## config.mk

```make
export PLATFORM = ihp-sg13g2
export DESIGN_NAME = y86_mem_arbiter_flat
export DESIGN_NICKNAME = d
export VERILOG_FILES = /design/src/rtl/y86_mem_pkg.sv /design/src/rtl/y86_mem_arbiter_if.sv /design/src/rtl/mem_wdog.sv /design/src/rtl/y86_mem_arbiter.sv /design/src/flat_wrapper.sv
export SDC_FILE = /design/constraint.sdc
export NUM_CORES = 1
export LEC_CHECK = 0
export BUFFER_PORTS_ARGS = -buffer_cell sg13g2_buf_1
export CELL_PAD_IN_SITES_DETAIL_PLACEMENT = 0
export CELL_PAD_IN_SITES_GLOBAL_PLACEMENT = 1
export CORE_MARGIN = 25
export CORE_UTILIZATION = 43
export DETAILED_ROUTE_END_ITERATION = 12
export GPL_ROUTABILITY_DRIVEN = 1
export PLACE_DENSITY = 0.89
export SLEW_MARGIN = 20
export SYNTH_ARGS = -nofsm -noshare
export SYNTH_HDL_FRONTEND = slang
export SYNTH_HIERARCHICAL = 1
export SYNTH_SLANG_ARGS = --single-unit
export TNS_END_PERCENT = 10
```

## constraint.sdc

```tcl
create_clock -name clk -period 11.68 [get_ports clk]
set_clock_uncertainty 0.1 [all_clocks]
set_input_delay 2.92 -clock clk [delete_from_list [all_inputs] [get_ports clk]]
set_output_delay 2.92 -clock clk [all_outputs]
set_load 0.02 [all_outputs]
```

## src/rtl/y86_mem_pkg.sv

```systemverilog
// Shared types and constants for the Y86 unified-memory arbiter.
// Holds the FSM state encoding, pipeline status codes and the command payload.
package y86_mem_pkg;

    localparam int unsigned FETCH_BYTES = 10;
    localparam int unsigned DATA_BYTES  = 8;
    localparam int unsigned FETCH_W     = 8 * FETCH_BYTES;
    localparam int unsigned DATA_W      = 8 * DATA_BYTES;
    localparam int unsigned SIZE_W      = 4;
    localparam int unsigned WDOG_W      = 8;

    typedef enum logic [1:0] {
        ST_IDLE    = 2'd0,
        ST_F_BUSY  = 2'd1,
        ST_M_BUSY  = 2'd2,
        ST_F_DRAIN = 2'd3
    } arb_state_e;

    // Pipeline status codes; an arbiter error is reported to the pipeline as STAT_ADR.
    typedef enum logic [3:0] {
        STAT_AOK = 4'h1,
        STAT_HLT = 4'h2,
        STAT_ADR = 4'h3,
        STAT_INS = 4'h4
    } stat_e;

    typedef struct packed {
        logic              we;
        logic [SIZE_W-1:0] size;
        logic [DATA_W-1:0] wdata;
    } mem_cmd_t;

endpackage

```

## src/rtl/y86_mem_arbiter_if.sv

```systemverilog
// Bundle of fetch-stage, memory-stage and memory-side signals around the arbiter.
// master is the arbiter's view; slave is the pipeline/memory view.
interface y86_mem_arbiter_if #(
    parameter int unsigned ADDR_W = 64
);
    import y86_mem_pkg::*;

    logic                  f_req;
    logic [ADDR_W-1:0]     f_addr;
    logic [FETCH_W-1:0]    f_rdata;
    logic                  f_done;
    logic                  f_err;
    logic                  f_stall;

    logic                  m_req;
    logic                  m_we;
    logic [ADDR_W-1:0]     m_addr;
    logic [DATA_W-1:0]     m_wdata;
    logic [DATA_W-1:0]     m_rdata;
    logic                  m_done;
    logic                  m_err;
    logic                  m_stall;

    logic                  mem_req;
    logic                  mem_we;
    logic [ADDR_W-1:0]     mem_addr;
    logic [DATA_W-1:0]     mem_wdata;
    logic [SIZE_W-1:0]     mem_size;
    logic                  mem_ack;
    logic                  mem_err;
    logic [FETCH_W-1:0]    mem_rdata;

    modport master (
        input  f_req, f_addr,
        output f_rdata, f_done, f_err, f_stall,
        input  m_req, m_we, m_addr, m_wdata,
        output m_rdata, m_done, m_err, m_stall,
        output mem_req, mem_we, mem_addr, mem_wdata, mem_size,
        input  mem_ack, mem_err, mem_rdata
    );

    modport slave (
        output f_req, f_addr,
        input  f_rdata, f_done, f_err, f_stall,
        output m_req, m_we, m_addr, m_wdata,
        input  m_rdata, m_done, m_err, m_stall,
        input  mem_req, mem_we, mem_addr, mem_wdata, mem_size,
        output mem_ack, mem_err, mem_rdata
    );

endinterface

```

## src/rtl/mem_wdog.sv

```systemverilog
// Busy-cycle watchdog: counts cycles spent waiting for mem_ack and flags
// expiry once the count reaches LIMIT.
module mem_wdog
    import y86_mem_pkg::*;
#(
    parameter int unsigned LIMIT = 255
) (
    input  logic clk,
    input  logic rst,
    input  logic clear,
    input  logic run,
    output logic expired
);

    logic [WDOG_W-1:0] count;

    assign expired = (count == WDOG_W'(LIMIT));

    // Count holds at LIMIT so a late ack still sees expiry rather than a wrap.
    always_ff @(posedge clk or posedge rst) begin
        if (rst) begin
            count <= '0;
        end else if (clear) begin
            count <= '0;
        end else if (run && !expired) begin
            count <= count + WDOG_W'(1);
        end
    end

endmodule

```

## src/rtl/y86_mem_arbiter.sv

```systemverilog
// Arbitrates the single-ported unified memory between fetch and memory stages,
// holding each request until ack or watchdog abort and returning registered data.
module y86_mem_arbiter
    import y86_mem_pkg::*;
#(
    parameter int unsigned ADDR_W      = 64,
    parameter int unsigned TIMEOUT_CYC = 255
) (
    input  logic               clk,
    input  logic               rst,
    y86_mem_arbiter_if.master  bus
);

    arb_state_e        state;
    arb_state_e        state_next;

    logic              last_m;
    logic              grant_f;
    logic              grant_m;
    logic              fin_f;
    logic              fin_m;
    logic              fin_err;
    logic              cap_f;
    logic              cap_m;
    logic              wd_clear;
    logic              wd_run;
    logic              wd_expired;

    logic [ADDR_W-1:0] addr_next;
    mem_cmd_t          cmd_next;

    mem_wdog #(
        .LIMIT (TIMEOUT_CYC)
    ) u_wdog (
        .clk     (clk),
        .rst     (rst),
        .clear   (wd_clear),
        .run     (wd_run),
        .expired (wd_expired)
    );

    always_ff @(posedge clk or posedge rst) begin
        if (rst) begin
            state <= ST_IDLE;
        end else begin
            state <= state_next;
        end
    end

    // Grant, completion, cancel and abort decisions.
    always_comb begin
        state_next = state;
        grant_f    = 1'b0;
        grant_m    = 1'b0;
        fin_f      = 1'b0;
        fin_m      = 1'b0;
        fin_err    = 1'b0;
        cap_f      = 1'b0;
        cap_m      = 1'b0;
        wd_clear   = 1'b0;
        wd_run     = 1'b0;

        case (state)
            ST_IDLE: begin
                // last_m hands a tie to fetch after a data access, so fetch never starves.
                if (bus.m_req && (!bus.f_req || !last_m)) begin
                    grant_m    = 1'b1;
                    wd_clear   = 1'b1;
                    state_next = ST_M_BUSY;
                end else if (bus.f_req) begin
                    grant_f    = 1'b1;
                    wd_clear   = 1'b1;
                    state_next = ST_F_BUSY;
                end
            end

            ST_F_BUSY: begin
                if (!bus.f_req) begin
                    // Flushed fetch: finish the memory handshake silently.
                    if (bus.mem_ack || wd_expired) begin
                        state_next = ST_IDLE;
                    end else begin
                        wd_clear   = 1'b1;
                        state_next = ST_F_DRAIN;
                    end
                end else if (bus.mem_ack) begin
                    cap_f      = 1'b1;
                    fin_f      = 1'b1;
                    fin_err    = bus.mem_err;
                    state_next = ST_IDLE;
                end else if (wd_expired) begin
                    fin_f      = 1'b1;
                    fin_err    = 1'b1;
                    state_next = ST_IDLE;
                end else begin
                    wd_run = 1'b1;
                end
            end

            ST_M_BUSY: begin
                // m_req is deliberately not looked at: a started data access always completes.
                if (bus.mem_ack) begin
                    cap_m      = !bus.mem_we;
                    fin_m      = 1'b1;
                    fin_err    = bus.mem_err;
                    state_next = ST_IDLE;
                end else if (wd_expired) begin
                    fin_m      = 1'b1;
                    fin_err    = 1'b1;
                    state_next = ST_IDLE;
                end else begin
                    wd_run = 1'b1;
                end
            end

            ST_F_DRAIN: begin
                if (bus.mem_ack || wd_expired) begin
                    state_next = ST_IDLE;
                end else begin
                    wd_run = 1'b1;
                end
            end

            default: begin
                state_next = ST_IDLE;
            end
        endcase
    end

    // Request payload for the winner; otherwise hold what is on the bus.
    always_comb begin
        addr_next      = bus.mem_addr;
        cmd_next.we    = bus.mem_we;
        cmd_next.size  = bus.mem_size;
        cmd_next.wdata = bus.mem_wdata;
        if (grant_m) begin
            addr_next      = bus.m_addr;
            cmd_next.we    = bus.m_we;
            cmd_next.size  = SIZE_W'(DATA_BYTES);
            cmd_next.wdata = bus.m_wdata;
        end else if (grant_f) begin
            addr_next      = bus.f_addr;
            cmd_next.we    = 1'b0;
            cmd_next.size  = SIZE_W'(FETCH_BYTES);
        end
    end

    always_ff @(posedge clk or posedge rst) begin
        if (rst) begin
            bus.mem_req   <= 1'b0;
            bus.mem_we    <= 1'b0;
            bus.mem_addr  <= '0;
            bus.mem_wdata <= '0;
            bus.mem_size  <= '0;
        end else begin
            bus.mem_req   <= (state_next != ST_IDLE);
            bus.mem_we    <= cmd_next.we;
            bus.mem_addr  <= addr_next;
            bus.mem_wdata <= cmd_next.wdata;
            bus.mem_size  <= cmd_next.size;
        end
    end

    // Completion pulses, read data capture and fairness history.
    always_ff @(posedge clk or posedge rst) begin
        if (rst) begin
            bus.f_done  <= 1'b0;
            bus.f_err   <= 1'b0;
            bus.m_done  <= 1'b0;
            bus.m_err   <= 1'b0;
            bus.f_rdata <= '0;
            bus.m_rdata <= '0;
            last_m      <= 1'b0;
        end else begin
            bus.f_done <= fin_f;
            bus.f_err  <= fin_f & fin_err;
            bus.m_done <= fin_m;
            bus.m_err  <= fin_m & fin_err;
            if (cap_f) begin
                bus.f_rdata <= bus.mem_rdata;
            end
            if (cap_m) begin
                bus.m_rdata <= bus.mem_rdata[DATA_W-1:0];
            end
            if (fin_m) begin
                last_m <= 1'b1;
            end else if (fin_f) begin
                last_m <= 1'b0;
            end
        end
    end

    assign bus.f_stall = bus.f_req & ~bus.f_done;
    assign bus.m_stall = bus.m_req & ~bus.m_done;

endmodule
```

## src/flat_wrapper.sv

```systemverilog
// flat-port wrapper written by rule: the top's interface ports become plain ports
module y86_mem_arbiter_flat import y86_mem_pkg::*;
#(
    parameter int unsigned ADDR_W      = 64,
    parameter int unsigned TIMEOUT_CYC = 255
)
  (clk, rst, bus_f_req, bus_f_addr, bus_f_rdata, bus_f_done, bus_f_err, bus_f_stall, bus_m_req, bus_m_we, bus_m_addr, bus_m_wdata, bus_m_rdata, bus_m_done, bus_m_err, bus_m_stall, bus_mem_req, bus_mem_we, bus_mem_addr, bus_mem_wdata, bus_mem_size, bus_mem_ack, bus_mem_err, bus_mem_rdata);
  y86_mem_arbiter_if #(.ADDR_W(ADDR_W)) bus_i ();
  input  logic clk;
  input  logic rst;
  input wire logic [$bits(bus_i.f_req)-1:0] bus_f_req;
  input wire logic [$bits(bus_i.f_addr)-1:0] bus_f_addr;
  output wire logic [$bits(bus_i.f_rdata)-1:0] bus_f_rdata;
  output wire logic [$bits(bus_i.f_done)-1:0] bus_f_done;
  output wire logic [$bits(bus_i.f_err)-1:0] bus_f_err;
  output wire logic [$bits(bus_i.f_stall)-1:0] bus_f_stall;
  input wire logic [$bits(bus_i.m_req)-1:0] bus_m_req;
  input wire logic [$bits(bus_i.m_we)-1:0] bus_m_we;
  input wire logic [$bits(bus_i.m_addr)-1:0] bus_m_addr;
  input wire logic [$bits(bus_i.m_wdata)-1:0] bus_m_wdata;
  output wire logic [$bits(bus_i.m_rdata)-1:0] bus_m_rdata;
  output wire logic [$bits(bus_i.m_done)-1:0] bus_m_done;
  output wire logic [$bits(bus_i.m_err)-1:0] bus_m_err;
  output wire logic [$bits(bus_i.m_stall)-1:0] bus_m_stall;
  output wire logic [$bits(bus_i.mem_req)-1:0] bus_mem_req;
  output wire logic [$bits(bus_i.mem_we)-1:0] bus_mem_we;
  output wire logic [$bits(bus_i.mem_addr)-1:0] bus_mem_addr;
  output wire logic [$bits(bus_i.mem_wdata)-1:0] bus_mem_wdata;
  output wire logic [$bits(bus_i.mem_size)-1:0] bus_mem_size;
  input wire logic [$bits(bus_i.mem_ack)-1:0] bus_mem_ack;
  input wire logic [$bits(bus_i.mem_err)-1:0] bus_mem_err;
  input wire logic [$bits(bus_i.mem_rdata)-1:0] bus_mem_rdata;
  assign bus_i.f_req = bus_f_req;
  assign bus_i.f_addr = bus_f_addr;
  assign bus_f_rdata = bus_i.f_rdata;
  assign bus_f_done = bus_i.f_done;
  assign bus_f_err = bus_i.f_err;
  assign bus_f_stall = bus_i.f_stall;
  assign bus_i.m_req = bus_m_req;
  assign bus_i.m_we = bus_m_we;
  assign bus_i.m_addr = bus_m_addr;
  assign bus_i.m_wdata = bus_m_wdata;
  assign bus_m_rdata = bus_i.m_rdata;
  assign bus_m_done = bus_i.m_done;
  assign bus_m_err = bus_i.m_err;
  assign bus_m_stall = bus_i.m_stall;
  assign bus_mem_req = bus_i.mem_req;
  assign bus_mem_we = bus_i.mem_we;
  assign bus_mem_addr = bus_i.mem_addr;
  assign bus_mem_wdata = bus_i.mem_wdata;
  assign bus_mem_size = bus_i.mem_size;
  assign bus_i.mem_ack = bus_mem_ack;
  assign bus_i.mem_err = bus_mem_err;
  assign bus_i.mem_rdata = bus_mem_rdata;
  y86_mem_arbiter #(.ADDR_W(ADDR_W), .TIMEOUT_CYC(TIMEOUT_CYC)) u_core (.clk(clk), .rst(rst), .bus(bus_i));
endmodule
```

==> results of run 1 <==
-- area by class of cell --
class	count	area, sq um
timing repair buffer	659	4780
inverter	8	45.4
fill	2489	22400
sequential	291	14300
tie	2	14.5
clock buffer	50	2070
multi-input combinational	407	6780
-- logic make-up (layout without fill, tap and decap cells) --
| group | after synthesis | after routing | share of synthesized area, % |
|---|---|---|---|
| AND/OR/NAND/NOR | 50 | 50 | 2.16 |
| AO/OA/AOI/OAI | 20 | 20 | 0.875 |
| other | 1 | 2 | 0.0330 |
| buffers and inverters | 53 | 717 | 4.27 |
| flip-flops | 291 | 291 | 64.8 |
| multiplexers | 337 | 337 | 27.8 |
-- layout by cell type (no fill, tap or decap) --
| cell type | Yosys | layout |
|---|---|---|
| a21oi_1 | 12 | 12 |
| a221oi_1 | 2 | 2 |
| and2_1 | 5 | 5 |
| and2_2 | 1 | 1 |
| and3_1 | 2 | 2 |
| and3_2 | 1 | 1 |
| and4_1 | 3 | 3 |
| buf_1 | 2 | 659 |
| buf_16 | 3 | 41 |
| buf_8 | 21 | 9 |
| dfrbpq_1 | 291 | 291 |
| inv_1 | 7 | 7 |
| inv_2 | 1 | 1 |
| mux2_1 | 337 | 337 |
| nand2_1 | 5 | 5 |
| nand2_2 | 3 | 3 |
| nand2b_1 | 1 | 1 |
| nand3_1 | 4 | 4 |
| nand3b_1 | 2 | 2 |
| nand4_1 | 2 | 2 |
| nor2_1 | 9 | 9 |
| nor2_2 | 1 | 1 |
| nor2b_1 | 5 | 5 |
| nor3_1 | 5 | 5 |
| o21ai_1 | 6 | 6 |
| or2_1 | 1 | 1 |
| tielo | 1 | 2 |
-- worst max-delay path by stage --
stage / start / end / slack, ns
floorplan: rst / u_core/bus.f_done$_DFF_PP0_ / 3.68
global placement: bus_f_req / bus_f_stall / 5.35
detailed placement: bus_f_req / bus_f_stall / 5.35
CTS: bus_f_req / bus_f_stall / 5.35
global route: bus_f_req / bus_f_stall / 5.31
finish: bus_f_req / bus_f_stall / 5.36
-- critical path, delay by kind of cell --
| kind | cells | cell delay [ns] |
|---|---|---|
| and+or+nand+nor | 1 | 0.12 |
| buffers and inverters | 2 | 0.25 |
-- sequential cells by signal, summed over array words and instances, names as in the netlist --
signal / cells
u_core/bus.mem_addr: 64
u_core/bus.f_done: 1
u_core/last_m: 1
u_core/state: 2
u_core/bus.m_rdata: 64
u_core/bus.mem_we: 1
u_core/bus.mem_req: 1
u_core/u_wdog/count: 8
u_core/bus.m_done: 1
u_core/bus.mem_wdata: 64
u_core/bus.m_err: 1
u_core/bus.f_rdata: 80
u_core/bus.f_err: 1
u_core/bus.mem_size: 2
-- metal layers --
layer | track usage, % | vias to the layer above | routed length (microns)
Metal3 | 18.5 | 44 | 31400
Metal1 | - | 4239 | -
Metal4 | 0.0560 | 2 | 287
Metal5 | 0 | - | 1
Metal2 | 19.3 | 3873 | 25100
-- stage by stage --
stage	std cells	total power (W)	hold slack, ns	cell area, sq um
3_3_place_gp	1367	0.00341	0.192	25900
4_1_cts	1417	0.00430	0.208	28000
3_5_place_dp	1367	0.00344	0.198	25900
6_report	1417	0.00427	0.204	28000
2_1_floorplan	753	0.00303	0.180	22000
5_1_grt	1417	0.00444	0.218	28000
-- where the power goes --
| part | internal [W] | switching, W | total [W] |
|---|---|---|---|
| clock | 0.000564 | 0.000287 | 0.000853 |
| combinational | 0.000565 | 0.000673 | 0.00124 |
| sequential | 0.00201 | 0.000166 | 0.00218 |
==> metrics.txt, run 1 <==
Place WS 5.35 ns; fin. max-slew vios 0; Die ar. between 70000 and 80000 sq um; placeable core area 50300 sq um; Die Y-Extent 276 microns; outcome completed; worst r2r path cells 9; Worst-Skew Late Latency ~0.30 ns; vias post-DR 8158; post-synthesis register bit count 291; critical path's slowest cell buf_1; Clock Path Buffers 3; Area contributors post-synth dfrbpq_1, mux2_1, buf_8; initial drt markers 368; CP Data Arrival Time between 3 and 4 ns; Hold-fix buffers, CTS 0; prevailing post-synth register cell dfrbpq_1; Final HPWL DP 48.5 mm; TritonCTS clock tree built; RSZ-0062 raised after global routing no; startpoint types input pin; gr ovfl total 0; max-fanout violation count 0; first-pass GRT wire length 79.8 mm; slew margin rel. a little over four fifths; Synth top area share 64.8%; hold depth 1; routability congestion estimate about 0.67; Synth Warn # 5; DRC viols 0; antenna-violating nets left 0; reg-to-reg startpoint u_core/state[0]$_DFF_PP0_; critical path, cell by cell buf_1, nor2b_1, buf_1; setup bufs post-CTS 0; sequential share of the synthesized area 64.8%; Tmin final 6.32 ns; tapcell count 0; final hold viol count 0; fin crit share between 50 and 60%; CTS resizes 0; max incr delay on CP 0.13 ns; Max VDD drop 2.32 mV; Max-Cap Viols 0; Hold Crit Start u_core/bus.mem_size[3]$_DFFE_PP0P_; setup TNS 0 ns; drt total wl 56.8 mm; antenna violations before repair 0; top cells by count, synth mux2_1, dfrbpq_1, buf_8; Netlist cell types 29; Vias/cell 5.76; TritonRoute pass-1 iters 4; synthesized area per cell 29.2 sq um; Clock Tree Root buf_8; n_diodes 0; Worst Setup Path Type input pin to primary output; Mapped Cells 752; CTS Sinks 291; Max FO, Critical Path 7; cell mode on critical path buf_1; Nets 1694; CTS Buf Count 46; Initial Util 43.7%; Pleak 1620 nW; Wirelength per Cell between 40 and 50 microns; Slew @ Worst Pin between 0.3 and 0.4 ns; r2r setup slk about 9.5 ns; H-Tree Depth 3; area delta synth->final 27.1%; Worst setup EP type primary output; Hold Crit Class flip-flop to flip-flop; share of cells above drive strength 1 4.02%; post-synth top area cell dfrbpq_1; FMAX 158 MHz; largest net degree at the start of global routing 9; number of global-route vias before repair 9356; final setup violation count 0; Die Wd about 280 microns; count leader, synth mux2_1; Ports around 560; Worst EP required 8.66 ns; All-Layer GR Usage a little under a tenth; Power Dens Cells between 150 and 200 nW/um^2; post-layout util 55.6%; Mapped Area approximately 22000 sq um; Port Buffers 560; Setup WS post-layout 5.36 ns; worst hold endpoint u_core/bus.mem_size[3]$_DFFE_PP0P_; reg2reg end u_core/bus.f_rdata[71]$_DFFE_PP0P_; Rows between 50 and 60; Clock transition at path regs 0.02 ns
Power figures use the tool's default switching activity.
==> inputs of run 2 (changes only) <==
--- a/config.mk
+++ b/config.mk
@@ -9,10 +9,10 @@
 export CELL_PAD_IN_SITES_DETAIL_PLACEMENT = 0
 export CELL_PAD_IN_SITES_GLOBAL_PLACEMENT = 1
 export CORE_MARGIN = 25
-export CORE_UTILIZATION = 43
+export CORE_UTILIZATION = 36
 export DETAILED_ROUTE_END_ITERATION = 12
 export GPL_ROUTABILITY_DRIVEN = 1
-export PLACE_DENSITY = 0.89
+export PLACE_DENSITY = 0.8
 export SLEW_MARGIN = 20
 export SYNTH_ARGS = -nofsm -noshare
 export SYNTH_HDL_FRONTEND = slang
==> constraint.sdc (replaced) <==
create_clock -name clk -period 5.44 [get_ports clk]
set_clock_uncertainty 0.1 [all_clocks]
set_input_delay 1.36 -clock clk [delete_from_list [all_inputs] [get_ports clk]]
set_output_delay 1.36 -clock clk [all_outputs]
set_load 0.02 [all_outputs]
==> run 2 against run 1 <==
  * Die area increased by 16%
  * Sequential share of layout area hardly changed
  * Sequential power is 120% higher
  * Largest cell class unchanged
==> metrics.txt, run 2 (synthesis results as in run 1) <==
outcome completed; first-pass GRT wire length 80.4 mm; antenna violations before repair 0; initial drt markers 280; Worst setup EP type primary output; Worst Setup Path Type input pin to primary output; Nets between 1500 and 2000; Rows 64; All-Layer GR Usage 8.30%; Hold-fix buffers, CTS 0; cell mode on critical path buf_1; tapcell count 0; H-Tree Depth 3; final setup violation count 0; Top reg by flops u_core/bus.f_rdata; vias post-DR around 8200; critical path, cell by cell buf_1, nor2b_1, buf_1; commonest non-fill, non-tap cell in the layout buf_1; Clock Tree Root buf_8; Clock transition at path regs 0.03 ns; commonest non-fill, non-tap cells in the layout buf_1, mux2_1, dfrbpq_1; area delta synth->final 27.2%; max-fanout violation count 0; largest net degree at the start of global routing 9; fillers 3312; CTS Sinks 291; critical path's slowest cell buf_1; TritonRoute pass-1 iters 4; drt total wl 58.5 mm; smallest hold slack 0.206 ns; Max-Cap Viols 0; final hold viol count 0; post-layout util between 40% and 50%; DRC viols 0; antenna-violating nets left 0; routability congestion estimate 0.678; max incr delay on CP 0.15 ns; number of flip-flops in the largest register 80; Vias/cell 5.78; TritonCTS clock tree built; Top delay family on crit path buffers and inverters; Clock Path Buffers 3; Pleak ~2200 nW; startpoint types input pin; Die ar. 88300 sq um; Tmin final 3.23 ns; wire length on Metal2 about 25 mm; number of global-route vias before repair 9406; Die Wd 297 microns; Hold Crit Class flip-flop to flip-flop; Worst EP required 3.98 ns; CP Buf/Inv Count 2; Ports 563; slew margin rel. 81.0%; Max VDD drop 2.99 mV; Initial Util 36.9%; placeable core area 59600 sq um; CTS Buf Count 46; CP Data Arrival Time 1.77 ns; share of cells above drive strength 1 4.09%; fin crit share 59.5%; n_diodes 0; Max FO, Critical Path 7; CTS resizes 0; Worst-Skew Late Latency 0.30 ns; fin. max-slew vios 0; Final HPWL DP about 51 mm; FMAX just over 300 MHz; RSZ-0062 raised after global routing no; Inst Count DP 1368; Die Y-Extent 297 microns; setup bufs post-CTS 0; Non-Filler Instances between 1000 and 1500; Routed Metal4 length about 420 microns; Port Buffers 560; routed wl Metal3 between 30 and 40 mm; gr ovfl total 0; Wirelength per Cell 41.3 microns; setup TNS 0 ns; Slew @ Worst Pin 0.476 ns; Power Dens Cells 329 nW/um^2
==> run 2: changes by cell type in the layout (fill, tap and decap cells not counted), sizes merged <==
cell,previous run,this run
buf,709,710
==> run 2: final timing paths <==
kind / startpoint / endpoint / slack (ns) / cells after the start
max in group asynchronous: rst / u_core/bus.m_rdata[1]$_DFFE_PP0P_ / 2.73 / 7
max reg2reg: u_core/state[1]$_DFF_PP0_ / u_core/bus.m_rdata[20]$_DFFE_PP0P_ / 3.47 / 7
max: bus_f_req / bus_f_stall / 2.21 / 3
min reg2reg: u_core/bus.mem_size[3]$_DFFE_PP0P_ / u_core/bus.mem_size[3]$_DFFE_PP0P_ / 0.21 / 1
min: u_core/bus.mem_size[3]$_DFFE_PP0P_ / u_core/bus.mem_size[3]$_DFFE_PP0P_ / 0.21 / 1
min in group asynchronous: rst / u_core/u_wdog/count[1]$_DFFE_PP0P_ / 1.41 / 2
==> run 2: cell type report <==
class	instances	area, sq um	area share [%]
sequential	291	14300	51.0
tie	2	14.5	0.0519
timing repair buffer	660	4790	17.1
inverter	8	47.2	0.169
multi-input combinational	407	6780	24.3
clock buffer	50	2070	7.41
==> run 2: layer usage <==
metal / part of all wire [%] / up-vias / GRT usage [%]
Metal1: - / 4241 / -
Metal2: 43 / 3926 / 16.0
Metal3: 56 / 36 / 16.8
Metal4: 0.72 / 0 / 0.140
Metal5: 0 / - / 0
==> run 2: per-stage QoR <==
step | worst slack, ns | area [sq um] | total power (W)
2_1_floorplan | 1.36 | 22000 | 0.00647
3_3_place_gp | 2.18 | 25900 | 0.00737
3_5_place_dp | 2.21 | 25900 | 0.00740
4_1_cts | 2.21 | 28000 | 0.00924
5_1_grt | 2.17 | 28000 | 0.00954
6_report | 2.21 | 28000 | 0.00919
==> run 2: power breakdown <==
part           switching (W)  total (W)  internal [W]
Combinational        0.00146    0.00267       0.00121
Sequential          0.000367    0.00469       0.00433
Clock               0.000614    0.00183       0.00121
Total                0.00244    0.00919       0.00675
==> run 2: worst reg2reg max path: stages, from the launching register on <==
cell      delay, ns
dfrbpq_1       0.26
inv_2          0.08
nor2_1         0.10
nand3b_1       0.42
buf_1          0.28
buf_1          0.21
buf_1          0.22
mux2_1         0.17
